## config.mk

```make
export PLATFORM = ihp-sg13g2
export DESIGN_NAME = softmax_normalizer
export DESIGN_NICKNAME = d
export VERILOG_FILES = /design/src/rtl/softmax_normalizer.sv
export SDC_FILE = /design/constraint.sdc
export NUM_CORES = 2
export LEC_CHECK = 0
export BUFFER_PORTS_ARGS = -buffer_cell sg13g2_buf_2
export CAP_MARGIN = 25
export CORE_ASPECT_RATIO = 0.7
export CORE_MARGIN = 20
export CORE_UTILIZATION = 60
export CTS_CLUSTER_DIAMETER = 30
export DETAILED_ROUTE_END_ITERATION = 12
export PLACE_DENSITY = 0.78
export SLEW_MARGIN = 5
export SYNTH_ARGS = -nofsm -noshare
export SYNTH_HDL_FRONTEND = slang
export SYNTH_SLANG_ARGS = --single-unit
```

## constraint.sdc

```tcl
create_clock -name clk -period 6.8 [get_ports clk]
set_input_delay 1.02 -clock clk [delete_from_list [all_inputs] [get_ports clk]]
set_output_delay 1.02 -clock clk [all_outputs]
set_load 0.01 [all_outputs]
```

## src/rtl/softmax_normalizer.sv

```systemverilog
// Softmax normalizer: final stage of the softmax pipeline.
// Buffers one vector of float32 exponentials, captures the float32 reciprocal
// of their sum, then streams out exp(x_i) * (1/sum) in arrival order.
//
// Ports:
//   clk, areset             clock and asynchronous active-high reset
//   in_valid/in_ready       element handshake; in_data float32, in_last ends vector
//   recip_valid/recip_data  one-cycle pulse carrying float32 1/sum
//   out_valid/out_ready     result handshake; out_data float32, out_last ends vector
//   err_len                 sticky: vector reached DEPTH elements without in_last
//   err_recip               sticky: reciprocal pulse arrived while draining
module softmax_normalizer #(
  parameter int unsigned DEPTH = 16,
  parameter int unsigned AW    = 4
) (
  input  logic        clk,
  input  logic        areset,
  input  logic        in_valid,
  output logic        in_ready,
  input  logic [31:0] in_data,
  input  logic        in_last,
  input  logic        recip_valid,
  input  logic [31:0] recip_data,
  output logic        out_valid,
  input  logic        out_ready,
  output logic [31:0] out_data,
  output logic        out_last,
  output logic        err_len,
  output logic        err_recip
);

  typedef enum logic [1:0] {StFill, StWaitRecip, StDrain} state_e;

  localparam logic [AW-1:0] LastAddr = AW'(DEPTH - 1);

  state_e        state_q, state_d;
  logic [31:0]   mem_q [DEPTH];
  logic [AW-1:0] wr_ptr_q;
  logic [AW:0]   rd_ptr_q, count_q;
  logic [31:0]   recip_q;
  logic          recip_held_q;
  logic          out_valid_q, out_last_q;
  logic [31:0]   out_data_q;
  logic          err_len_q, err_recip_q;
  logic          accept, issue, last_done;
  logic [31:0]   prod;

  // float32 multiply: denormals flush to zero, RNE rounding, no denormal results.
  function automatic logic [31:0] fmul(input logic [31:0] a, input logic [31:0] b);
    logic               s, a_nan, b_nan, a_inf, b_inf, a_zero, b_zero, rnd;
    logic [47:0]        p;
    logic [22:0]        m;
    logic [23:0]        mr;
    logic               g, st;
    logic signed [9:0]  e;
    s      = a[31] ^ b[31];
    a_nan  = (a[30:23] == 8'hFF) && (a[22:0] != 23'd0);
    b_nan  = (b[30:23] == 8'hFF) && (b[22:0] != 23'd0);
    a_inf  = (a[30:23] == 8'hFF) && (a[22:0] == 23'd0);
    b_inf  = (b[30:23] == 8'hFF) && (b[22:0] == 23'd0);
    a_zero = (a[30:23] == 8'h00);
    b_zero = (b[30:23] == 8'h00);
    p      = {24'd0, 1'b1, a[22:0]} * {24'd0, 1'b1, b[22:0]};
    e      = $signed({2'b00, a[30:23]}) + $signed({2'b00, b[30:23]}) - 10'sd127;
    if (p[47]) begin
      m  = p[46:24];
      g  = p[23];
      st = |p[22:0];
      e  = e + 10'sd1;
    end else begin
      m  = p[45:23];
      g  = p[22];
      st = |p[21:0];
    end
    rnd = g && (st || m[0]);
    mr  = {1'b0, m} + {23'd0, rnd};
    // Carry out of rounding leaves an all-zero fraction; only the exponent moves.
    if (mr[23]) e = e + 10'sd1;
    if (a_nan || b_nan || (a_inf && b_zero) || (b_inf && a_zero)) begin
      fmul = 32'h7FC0_0000;
    end else if (a_inf || b_inf) begin
      fmul = {s, 8'hFF, 23'd0};
    end else if (a_zero || b_zero) begin
      fmul = {s, 31'd0};
    end else if (e >= 10'sd255) begin
      fmul = {s, 8'hFF, 23'd0};
    end else if (e <= 10'sd0) begin
      fmul = {s, 31'd0};
    end else begin
      fmul = {s, e[7:0], mr[22:0]};
    end
  endfunction

  assign prod = fmul(mem_q[rd_ptr_q[AW-1:0]], recip_q);

  always_comb begin
    state_d   = state_q;
    in_ready  = 1'b0;
    accept    = 1'b0;
    issue     = 1'b0;
    last_done = 1'b0;
    unique case (state_q)
      StFill: begin
        in_ready = 1'b1;
        accept   = in_valid;
        if (accept && (in_last || wr_ptr_q == LastAddr)) state_d = StWaitRecip;
      end
      StWaitRecip: begin
        if (recip_held_q || recip_valid) state_d = StDrain;
      end
      StDrain: begin
        issue     = (rd_ptr_q < count_q) && (!out_valid_q || out_ready);
        last_done = out_valid_q && out_ready && out_last_q;
        if (last_done) state_d = StFill;
      end
      default: state_d = StFill;
    endcase
  end

  always_ff @(posedge clk or posedge areset) begin
    if (areset) state_q <= StFill;
    else        state_q <= state_d;
  end

  // Buffer contents are don't-care after reset.
  always_ff @(posedge clk) begin
    if (accept) mem_q[wr_ptr_q] <= in_data;
  end

  always_ff @(posedge clk or posedge areset) begin
    if (areset) begin
      wr_ptr_q     <= '0;
      rd_ptr_q     <= '0;
      count_q      <= '0;
      recip_q      <= '0;
      recip_held_q <= 1'b0;
      out_valid_q  <= 1'b0;
      out_last_q   <= 1'b0;
      out_data_q   <= '0;
      err_len_q    <= 1'b0;
      err_recip_q  <= 1'b0;
    end else begin
      if (accept) begin
        wr_ptr_q <= wr_ptr_q + AW'(1);
        if (state_d == StWaitRecip) begin
          count_q <= {1'b0, wr_ptr_q} + (AW + 1)'(1);
          // Closing without in_last can only mean the buffer filled up.
          if (!in_last) err_len_q <= 1'b1;
        end
      end
      if (recip_valid) begin
        if (state_q == StDrain) begin
          err_recip_q <= 1'b1;
        end else begin
          recip_q      <= recip_data;
          recip_held_q <= 1'b1;
        end
      end
      if (issue) begin
        out_data_q  <= prod;
        out_last_q  <= (rd_ptr_q == count_q - (AW + 1)'(1));
        out_valid_q <= 1'b1;
        rd_ptr_q    <= rd_ptr_q + (AW + 1)'(1);
      end else if (out_valid_q && out_ready) begin
        out_valid_q <= 1'b0;
      end
      if (last_done) begin
        wr_ptr_q     <= '0;
        rd_ptr_q     <= '0;
        recip_held_q <= 1'b0;
      end
    end
  end

  assign out_valid = out_valid_q;
  assign out_data  = out_data_q;
  assign out_last  = out_last_q;
  assign err_len   = err_len_q;
  assign err_recip = err_recip_q;

endmodule
```

## ihp-sg13g2_excerpts/config.mk

```make
# Excerpt of ihp-sg13g2/config.mk
# The design's config.mk overrides what is set with ?=.
export DONT_USE_CELLS += \
sg13g2_lgcp_1 \
sg13g2_sighold \
sg13g2_slgcp_1 \
sg13g2_dfrbp_2
export IO_PLACER_V ?= Metal2
export IO_PLACER_H ?= Metal3
export CORE_MARGIN ?= 17.5
export PLACE_DENSITY ?= 0.65
export MIN_ROUTING_LAYER    ?= Metal2
export MAX_ROUTING_LAYER    ?= Metal5
```

## ihp-sg13g2_excerpts/tech.lef

```lef
# Excerpt of ihp-sg13g2/lef/sg13g2_tech.lef
LAYER Metal2
  TYPE ROUTING ;
  DIRECTION VERTICAL ;
  PITCH 0.48 ;
  WIDTH 0.20 ;
END Metal2
LAYER Metal3
  TYPE ROUTING ;
  DIRECTION HORIZONTAL ;
  PITCH 0.42 ;
  WIDTH 0.20 ;
END Metal3
LAYER Metal4
  TYPE ROUTING ;
  DIRECTION VERTICAL ;
  PITCH 0.48 ;
  WIDTH 0.20 ;
END Metal4
LAYER Metal5
  TYPE ROUTING ;
  DIRECTION HORIZONTAL ;
  PITCH 0.42 ;
  WIDTH 0.20 ;
END Metal5
# Excerpt of ihp-sg13g2/lef/sg13g2_stdcell.lef
SITE CoreSite
  CLASS CORE ;
  SIZE 0.48 BY 3.78 ;
END CoreSite
```

## ihp-sg13g2_excerpts/setRC.tcl

```tcl
# Excerpt of ihp-sg13g2/setRC.tcl
# kohm/um and pF/um, for estimates until the routed wires are extracted.
set_layer_rc -layer Metal2 -resistance 2.53519E-03 -capacitance 1.69121E-04
set_layer_rc -layer Metal3 -resistance 1.54329E-03 -capacitance 1.82832E-04
set_layer_rc -layer Metal4 -resistance 6.31424E-04 -capacitance 1.66454E-04
set_layer_rc -layer Metal5 -resistance 6.84051E-04 -capacitance 8.57431E-05
set_wire_rc -signal -resistance 2.07259E-03 -capacitance 1.73072E-04
set_wire_rc -clock -resistance 2.48603E-03 -capacitance 1.44812E-04
```

## ihp-sg13g2_excerpts/cells.lib

```liberty
/* An excerpt, not the whole library; the values are those that the flow read. It holds, for a
   selection of cell families, the type with the most instances after synthesis. It also covers part
   of the worst setup path after layout. Delay tables are given for some arcs of that path, cut to
   the rows and columns near its slews and loads. Where several tables fit an arc's edges, the
   slowest sets its delay; tables that set no delay on this path are left out. Everything else is
   left out. */
/* ihp-sg13g2/lib/sg13g2_stdcell_typ_1p20V_25C.lib */
library (sg13g2_stdcell_typ_1p20V_25C) {
  delay_model : table_lookup;
  capacitive_load_unit (1,pf);
  leakage_power_unit : "1pW";
  time_unit : "1ns";
  voltage_unit : "1V";
  nom_temperature : 25;
  nom_voltage : 1.2;
  operating_conditions (sg13g2_stdcell_typ_1p20V_25C) {
    process : 1;
    temperature : 25;
    voltage : 1.2;
  }
  lu_table_template (TIMING_DELAY_7x7ds1) {
    variable_1 : input_net_transition;
    variable_2 : total_output_net_capacitance;
  }
  cell (sg13g2_a21o_1) {
    area : 12.7008;
    pin (X) {
      direction : "output";
      function : "((A1*A2)+B1)";
      timing () {
        related_pin : "A2";
        timing_sense : positive_unate;
        timing_type : combinational;
        when : "!B1";
        cell_fall (TIMING_DELAY_7x7ds1) {
          index_1 ("0.0186, 0.0966");
          index_2 ("0.001, 0.0234");
          values ( \
            "0.100553, 0.165033", \
            "0.131804, 0.196942" \
          );
        }
      }
    }
    pin (A1) {
      direction : "input";
      capacitance : 0.00271758;
    }
    pin (A2) {
      direction : "input";
      capacitance : 0.00280734;
    }
    pin (B1) {
      direction : "input";
      capacitance : 0.00263163;
    }
  }
  cell (sg13g2_buf_1) {
    area : 7.2576;
    cell_leakage_power : 110.317;
    pin (X) {
      direction : "output";
      function : "A";
    }
    pin (A) {
      direction : "input";
      capacitance : 0.00226339;
    }
  }
  cell (sg13g2_buf_2) {
    area : 9.072;
    pin (X) {
      direction : "output";
      function : "A";
      timing () {
        related_pin : "A";
        timing_sense : positive_unate;
        timing_type : combinational;
        cell_fall (TIMING_DELAY_7x7ds1) {
          index_1 ("0.0186, 0.0966");
          index_2 ("0.001, 0.0468");
          values ( \
            "0.0610477, 0.122568", \
            "0.0973287, 0.160149" \
          );
        }
      }
    }
    pin (A) {
      direction : "input";
      capacitance : 0.00261926;
    }
  }
  cell (sg13g2_dfrbpq_2) {
    area : 50.8032;
    pin (Q) {
      direction : "output";
      function : "IQ";
      timing () {
        related_pin : "CLK";
        timing_sense : non_unate;
        timing_type : rising_edge;
        cell_fall (TIMING_DELAY_7x7ds1) {
          index_1 ("0.0186, 0.0966");
          index_2 ("0.001, 0.0468");
          values ( \
            "0.166796, 0.229169", \
            "0.204373, 0.266674" \
          );
        }
      }
    }
    pin (CLK) {
      direction : "input";
      capacitance : 0.00277906;
    }
    pin (D) {
      direction : "input";
      capacitance : 0.00142328;
    }
    pin (RESET_B) {
      direction : "input";
      capacitance : 0.00513072;
    }
    ff (IQ,IQN) {
      clear : "RESET_B'";
      clocked_on : "CLK";
      next_state : "D";
    }
  }
  cell (sg13g2_mux2_1) {
    area : 18.144;
    cell_leakage_power : 246.339;
    pin (X) {
      direction : "output";
      function : "(!S*A0)+(S*A1)";
    }
    pin (A0) {
      direction : "input";
      capacitance : 0.00278055;
    }
    pin (A1) {
      direction : "input";
      capacitance : 0.00288461;
    }
    pin (S) {
      direction : "input";
      capacitance : 0.00505031;
    }
  }
  cell (sg13g2_nand4_1) {
    area : 10.8864;
    pin (Y) {
      direction : "output";
      function : "!(A*B*C*D)";
      timing () {
        related_pin : "B";
        timing_sense : negative_unate;
        timing_type : combinational;
        cell_fall (TIMING_DELAY_7x7ds1) {
          index_1 ("0.174, 0.3294, 0.6408");
          index_2 ("0.001, 0.0234");
          values ( \
            "0.115536, 0.311595", \
            "0.142168, 0.366828", \
            "0.179651, 0.458491" \
          );
        }
      }
    }
    pin (A) {
      direction : "input";
      capacitance : 0.00287103;
    }
    pin (B) {
      direction : "input";
      capacitance : 0.00301034;
    }
    pin (C) {
      direction : "input";
      capacitance : 0.00302907;
    }
    pin (D) {
      direction : "input";
      capacitance : 0.00299934;
    }
  }
  cell (sg13g2_nor2_1) {
    area : 7.2576;
    cell_leakage_power : 82.9235;
    pin (Y) {
      direction : "output";
      function : "!(A+B)";
    }
    pin (A) {
      direction : "input";
      capacitance : 0.00304068;
    }
    pin (B) {
      direction : "input";
      capacitance : 0.00291906;
    }
  }
  cell (sg13g2_nor4_1) {
    area : 10.8864;
    pin (Y) {
      direction : "output";
      function : "!(A+B+C+D)";
      timing () {
        related_pin : "D";
        timing_sense : negative_unate;
        timing_type : combinational;
        cell_rise (TIMING_DELAY_7x7ds1) {
          index_1 ("0.0966, 0.174, 0.3294");
          index_2 ("0.001, 0.0234, 0.039");
          values ( \
            "0.0957404, 0.36616, 0.550425", \
            "0.114737, 0.393262, 0.577371", \
            "0.142229, 0.450934, 0.636209" \
          );
        }
      }
    }
    pin (A) {
      direction : "input";
      capacitance : 0.00298675;
    }
    pin (B) {
      direction : "input";
      capacitance : 0.003003;
    }
    pin (C) {
      direction : "input";
      capacitance : 0.00297233;
    }
    pin (D) {
      direction : "input";
      capacitance : 0.00283259;
    }
  }
  cell (sg13g2_o21ai_1) {
    area : 9.072;
    pin (Y) {
      direction : "output";
      function : "!((A1+A2)*B1)";
      timing () {
        related_pin : "B1";
        timing_sense : negative_unate;
        timing_type : combinational;
        when : "(!A1 * A2)";
        cell_fall (TIMING_DELAY_7x7ds1) {
          index_1 ("0.0966, 0.174");
          index_2 ("0.001, 0.0234");
          values ( \
            "0.0513187, 0.164905", \
            "0.0623565, 0.198658" \
          );
        }
      }
    }
    pin (A1) {
      direction : "input";
      capacitance : 0.00337155;
    }
    pin (A2) {
      direction : "input";
      capacitance : 0.0033406;
    }
    pin (B1) {
      direction : "input";
      capacitance : 0.00320963;
    }
  }
  cell (sg13g2_or4_1) {
    area : 14.5152;
    pin (X) {
      direction : "output";
      function : "(A+B+C+D)";
      timing () {
        related_pin : "C";
        timing_sense : positive_unate;
        timing_type : combinational;
        cell_rise (TIMING_DELAY_7x7ds1) {
          index_1 ("0.0966, 0.174, 0.3294");
          index_2 ("0.001, 0.0234, 0.039");
          values ( \
            "0.102769, 0.170499, 0.214187", \
            "0.128953, 0.197958, 0.241579", \
            "0.166645, 0.238558, 0.282223" \
          );
        }
      }
    }
    pin (A) {
      direction : "input";
      capacitance : 0.00258785;
    }
    pin (B) {
      direction : "input";
      capacitance : 0.00249715;
    }
    pin (C) {
      direction : "input";
      capacitance : 0.00246439;
    }
    pin (D) {
      direction : "input";
      capacitance : 0.00238229;
    }
  }
}
```

; Cells and area after synthesis, for the excerpt's cell types
[synth_cells_by_type]
columns = cell_type, n, total_area_um2
row1 = buf_1, 825, 5987.5
row2 = mux2_1, 771, 13989.0
row3 = nor2_1, 761, 5523.0
row4 = o21ai_1, 738, 6695.1
row5 = a21o_1, 257, 3264.1
row6 = buf_2, 243, 2204.5
row7 = nand4_1, 134, 1458.8
row8 = nor4_1, 102, 1110.4
row9 = or4_1, 48, 696.7
row10 = other types (39), 5450, 84665.4
row11 = all cells, 9329, 125594.7

; Worst setup path after layout, arc by arc
; With extracted wires. A load is pins plus wire; the timer also models wire resistance, so a delay can differ from the table's value at that load.
[layout_path_start]
path_type = register to register
launch_clk_at_ns = 0.4152
[layout_path_arcs]
columns = cell_type, arc, edges, wire_delay_in_ns, in_slew_ns, fanout, load_pF, cell_delay_ns
row1 = dfrbpq_2, CLK -> Q, rise -> fall, 0.0000, 0.0232, 2, 0.0294, 0.2074
row2 = buf_8, A -> X, fall -> fall, 0.0002, 0.0576, 8, 0.0972, 0.1145
row3 = buf_8, A -> X, fall -> fall, 0.0010, 0.0521, 8, 0.0724, 0.1038
row4 = inv_4, A -> Y, fall -> rise, 0.0016, 0.0422, 6, 0.0532, 0.0630
row5 = buf_2, A -> X, rise -> rise, 0.0007, 0.0641, 6, 0.0766, 0.1886
row6 = o21ai_1, B1 -> Y, rise -> fall, 0.0010, 0.1621, 2, 0.0134, 0.1340
row7 = nor4_1, D -> Y, fall -> rise, 0.0002, 0.1105, 1, 0.0125, 0.2382
row8 = buf_4, A -> X, rise -> rise, 0.0003, 0.2623, 2, 0.0182, 0.1822
row9 = buf_2, A -> X, rise -> rise, 0.0007, 0.0455, 7, 0.0711, 0.1710
row10 = o21ai_1, A2 -> Y, rise -> fall, 0.0038, 0.1514, 3, 0.0295, 0.2150
row11 = a221oi_1, B2 -> Y, fall -> rise, 0.0012, 0.2153, 2, 0.0195, 0.3409
row12 = or4_1, C -> X, rise -> rise, 0.0005, 0.3072, 3, 0.0335, 0.2603
row13 = [21 not listed], n/a, n/a, n/a, n/a, n/a, n/a, n/a
row14 = o21ai_1, B1 -> Y, rise -> fall, 0.0001, 0.1155, 2, 0.0109, 0.1064
row15 = nor4_2, D -> Y, fall -> rise, 0.0001, 0.0868, 4, 0.0217, 0.2092
row16 = nand4_1, B -> Y, rise -> fall, 0.0004, 0.2349, 2, 0.0072, 0.1835
row17 = buf_1, A -> X, fall -> fall, 0.0001, 0.1409, 1, 0.0081, 0.1150
row18 = mux2_1, S -> X, fall -> fall, 0.0001, 0.0373, 1, 0.0100, 0.1419
row19 = a21o_1, A2 -> X, fall -> fall, 0.0002, 0.0538, 2, 0.0087, 0.1368
row20 = nand3_1, A -> Y, fall -> rise, 0.0001, 0.0433, 1, 0.0049, 0.0452
row21 = buf_4, A -> X, rise -> rise, 0.0000, 0.0422, 2, 0.0206, 0.0994
row22 = nand2_2, B -> Y, rise -> fall, 0.0003, 0.0374, 2, 0.0160, 0.0728
row23 = buf_2, A -> X, fall -> fall, 0.0004, 0.0673, 5, 0.0250, 0.1162
row24 = or4_1, B -> X, fall -> fall, 0.0002, 0.0509, 1, 0.0043, 0.2051
row25 = o21ai_1, A2 -> Y, fall -> rise, 0.0000, 0.0453, 1, 0.0028, 0.0817
[layout_path_end]
arrival_time_ns = 7.3528
required_ns = 7.0806
slack_ns = -0.2722

==> flow_metrics.env <==
export IMPL_nFillCells=9356
export IMPL_synth_seq_area_share_pct=23.3
export IMPL_num_nets_final=10817
export IMPL_crit_type="flip-flop to flip-flop"
export IMPL_drtPass1Iterations=9
export IMPL_area_delta_synth_final_pct=14.9
export IMPL_violations="fanout limit, setup timing"
export IMPL_cp_max_fo=8
export IMPL_cp_slowest_stage_delay_ps=340
export IMPL_h_tree_depth=5
export IMPL_hp_class="flip-flop to flip-flop"
export IMPL_r2r_cells=44
export IMPL_fp_row_count=100
export IMPL_antenna_found_initial=0
export IMPL_cap_viol_max_count=0
export IMPL_hpwl_microns=282000
export IMPL_taps=0
export IMPL_cts_path_max_buffers=4
export IMPL_cts_tree="built"
export IMPL_ys_top_cells_by_count="825 x buf_1, 771 x mux2_1, 761 x nor2_1, 748 x nand2_1, 738 x o21ai_1"
export IMPL_grt_max_degree=17
export IMPL_drv_fanout=1
export IMPL_whs_path_depth=2
export IMPL_slowest_stage="a221oi_1"
export IMPL_worst_hold_path_endpoint="out_data[30]$_DFFE_PP0P_"
export IMPL_period_share_pct=104
export IMPL_path_clk_slew_ps=20
export IMPL_rsz0062_at_grt="true"
export IMPL_drive_above_1_share_pct=11.2
export IMPL_ff_latch_area_sq_mm=0.0293
export IMPL_outcome="complete, but fails checks"
export IMPL_final_hold_viol_count=0
export IMPL_synth_warning_count=1
export IMPL_synthCells=9329
export IMPL_max_freq_ghz=0.141
export IMPL_required_ps=7080
export IMPL_syn_cell_area_sq_mm=0.126
export IMPL_numCtsBuffers=186
export IMPL_rrSetupSlack_ps=-270
export IMPL_clock_skew_ps=39.8
export IMPL_grt_pass1_wl_microns=522000
export IMPL_multi_input_area_sq_mm=0.0815
export IMPL_diodes=0
export IMPL_max_slew_margin_pct=65.1
export IMPL_drc=0
export IMPL_gr_total_overflow=0
export IMPL_die_w_microns=587
export IMPL_dieArea_sq_mm=0.248
export IMPL_portBuffers=106
export IMPL_via_count=77835
export IMPL_cts_root_buf="buf_16"
export IMPL_r2r_end="out_data[15]$_DFFE_PP0P_"
export IMPL_finalSetupViolCount=30
export IMPL_crit_path_start_kind="flip-flop"
export IMPL_synth_area_top_cells="dfrbpq_1 23%, mux2_1 11%, xnor2_1 8.1%"
export IMPL_finalCoreUtilization_pct=69.9
export IMPL_routedWlPerCell_microns=34.4
export IMPL_synth_seq_cells=597
export IMPL_reg2reg_from="rd_ptr_q[2]$_DFFE_PP0P_"
export IMPL_hp_start="out_data[30]$_DFFE_PP0P_"
export IMPL_yosysTopAreaCell="dfrbpq_1"
export IMPL_period_needed_ps=7070
export IMPL_endpoint_kind="flip-flop"
export IMPL_worst_slew_pin_slew_ps=875
export IMPL_report_final_slew_viol_count=0
export IMPL_viasPerCell=7.17
export IMPL_ys_types=48
export IMPL_clock_sinks=597
export IMPL_synth_most_common_cell="buf_1"
export IMPL_io_pins=107
export IMPL_core_sq_mm=0.206
export IMPL_initial_utilization_pct=60.8
export IMPL_clkLatencyLatePin_ps=430
export IMPL_gp_congestion=0.692
export IMPL_synth_top_flop_cell="dfrbpq_1"
export IMPL_syn_avg_cell_area_sq_um=13.5
export IMPL_critPathArrivalTime_ps=7350
export IMPL_drt_iter0_markers=8292
export IMPL_grt_pass1_vias=69445
export IMPL_final_antenna_net_count=0
export IMPL_synth_top_area_share_pct=23.3
export IMPL_track_usage_pct=17.9
export IMPL_wl_microns=374000
export IMPL_timing_final_ws_setup_ps=-272
export IMPL_die_h_microns=423
==> layout by cell type (no fill, tap or decap), types with 30 or more instances in the layout <==
| cell type | synthesis | final |
|---|---|---|
| nand4_1 | 134 | 134 |
| a22oi_1 | 334 | 334 |
| and2_1 | 196 | 189 |
| a21o_1 | 257 | 244 |
| nor4_1 | 102 | 81 |
| nand3_1 | 291 | 291 |
| nor2_2 | 21 | 60 |
| and4_1 | 44 | 36 |
| nand2b_1 | 214 | 204 |
| xnor2_1 | 704 | 704 |
| buf_2 | 243 | 437 |
| tiehi | 1 | 512 |
| nand2_2 | 12 | 38 |
| buf_1 | 825 | 1533 |
| a221oi_1 | 185 | 185 |
| or4_1 | 48 | 48 |
| inv_1 | 147 | 163 |
| xor2_1 | 264 | 264 |
| buf_8 | 142 | 121 |
| nor2_1 | 761 | 722 |
| mux2_1 | 771 | 762 |
| dfrbpq_1 | 597 | 593 |
| buf_4 | 194 | 72 |
| or3_1 | 79 | 76 |
| mux4_1 | 38 | 38 |
| nand3b_1 | 30 | 30 |
| or2_1 | 170 | 166 |
| a21oi_2 | 19 | 72 |
| buf_16 | 15 | 212 |
| a21oi_1 | 543 | 490 |
| nand2_1 | 748 | 722 |
| and3_1 | 88 | 83 |
| nor3_2 | 11 | 34 |
| nor3_1 | 230 | 207 |
| nor4_2 | 28 | 49 |
| nor2b_1 | 85 | 82 |
| o21ai_1 | 738 | 738 |
==> stage by stage <==
stage | cells | TNS (ps) | area [sq um] | hold WS [ps] | worst slack (ps)
detailed placement | 9960 | -13290 | 127000 | 277 | -492
global placement | 9960 | -5880 | 127000 | 272 | -236
global route | 10850 | -9720 | 144000 | 293 | -426
finish | 10850 | -5380 | 144000 | 280 | -272
CTS | 10340 | 0 | 138000 | 283 | 0.595
floorplan | 9840 | 0 | 129000 | 272 | 839
==> area by class of cell <==
type                    instances  area share [%]
clock buffers                 234            6.93
repair buffers               2141            12.9
flip-flops and latches        597            20.3
tie cells                     512            2.57
inverters                     150           0.579
multi-input cells            7159            56.5
clock inverters                57           0.304
==> state kept, by name, summed over array words and instances, names as in the netlist <==
register / flops
err_len: 1
wr_ptr_q: 4
out_valid: 1
recip_held_q: 1
rd_ptr_q: 5
mem_q: 512
count_q: 5
err_recip: 1
recip_q: 32
state_q: 2
out_data: 32
out_last: 1
==> logic make-up after synthesis <==
| kind of cell | synth area share, % |
|---|---|
| flip-flops | 23.3 |
| multiplexers | 12.3 |
| other | 0.00578 |
| AO/OA/AOI/OAI | 17.1 |
| XOR/XNOR | 11.2 |
| buffers and inverters | 12.7 |
| AND/OR/NAND/NOR | 23.4 |
==> worst max-delay path by stage <==
stage,from,endpoint,slack (ps),cells after the start
after floorplan,rd_ptr_q[1]$_DFFE_PP0P_,out_data[15]$_DFFE_PP0P_,840,52
after global placement,rd_ptr_q[1]$_DFFE_PP0P_,out_data[2]$_DFFE_PP0P_,-240,43
after detailed placement,rd_ptr_q[1]$_DFFE_PP0P_,out_data[15]$_DFFE_PP0P_,-490,41
after CTS,rd_ptr_q[3]$_DFFE_PP0P_,out_data[10]$_DFFE_PP0P_,0.6,44
after global routing,rd_ptr_q[2]$_DFFE_PP0P_,out_data[27]$_DFFE_PP0P_,-430,46
final,rd_ptr_q[2]$_DFFE_PP0P_,out_data[15]$_DFFE_PP0P_,-270,44
==> critical path: cells and delay by family, from the launching register on <==
| kind | cells | cell delay, ps |
|---|---|---|
| AO/OA/AOI/OAI | 15 | 2400 |
| AND/OR/NAND/NOR | 13 | 2150 |
| buffers and inverters | 12 | 1520 |
| XOR/XNOR | 2 | 380 |
| multiplexers | 2 | 260 |
| flip-flops | 1 | 210 |
==> layer usage <==
layer | GRT usage, % | wire length, microns | part of all wire [%] | vias up
Metal5 | 1.91 | 15800 | 4.2 | -
Metal3 | 28.8 | 157000 | 42 | 6948
Metal2 | 39.0 | 150000 | 40 | 35030
Metal1 | - | - | - | 34836
Metal4 | 2.94 | 50900 | 14 | 1021
==> timing repair <==
action	CTS	global route
setup endpoints to repair	31	31
hold buffers	0	0
pin swaps	64	455
setup buffers	89	514
gates resized for setup	60	408
Power is left out: the tool's default activity adds up to more than one toggle a clock period on the data nets, which glitch-free logic cannot reach.
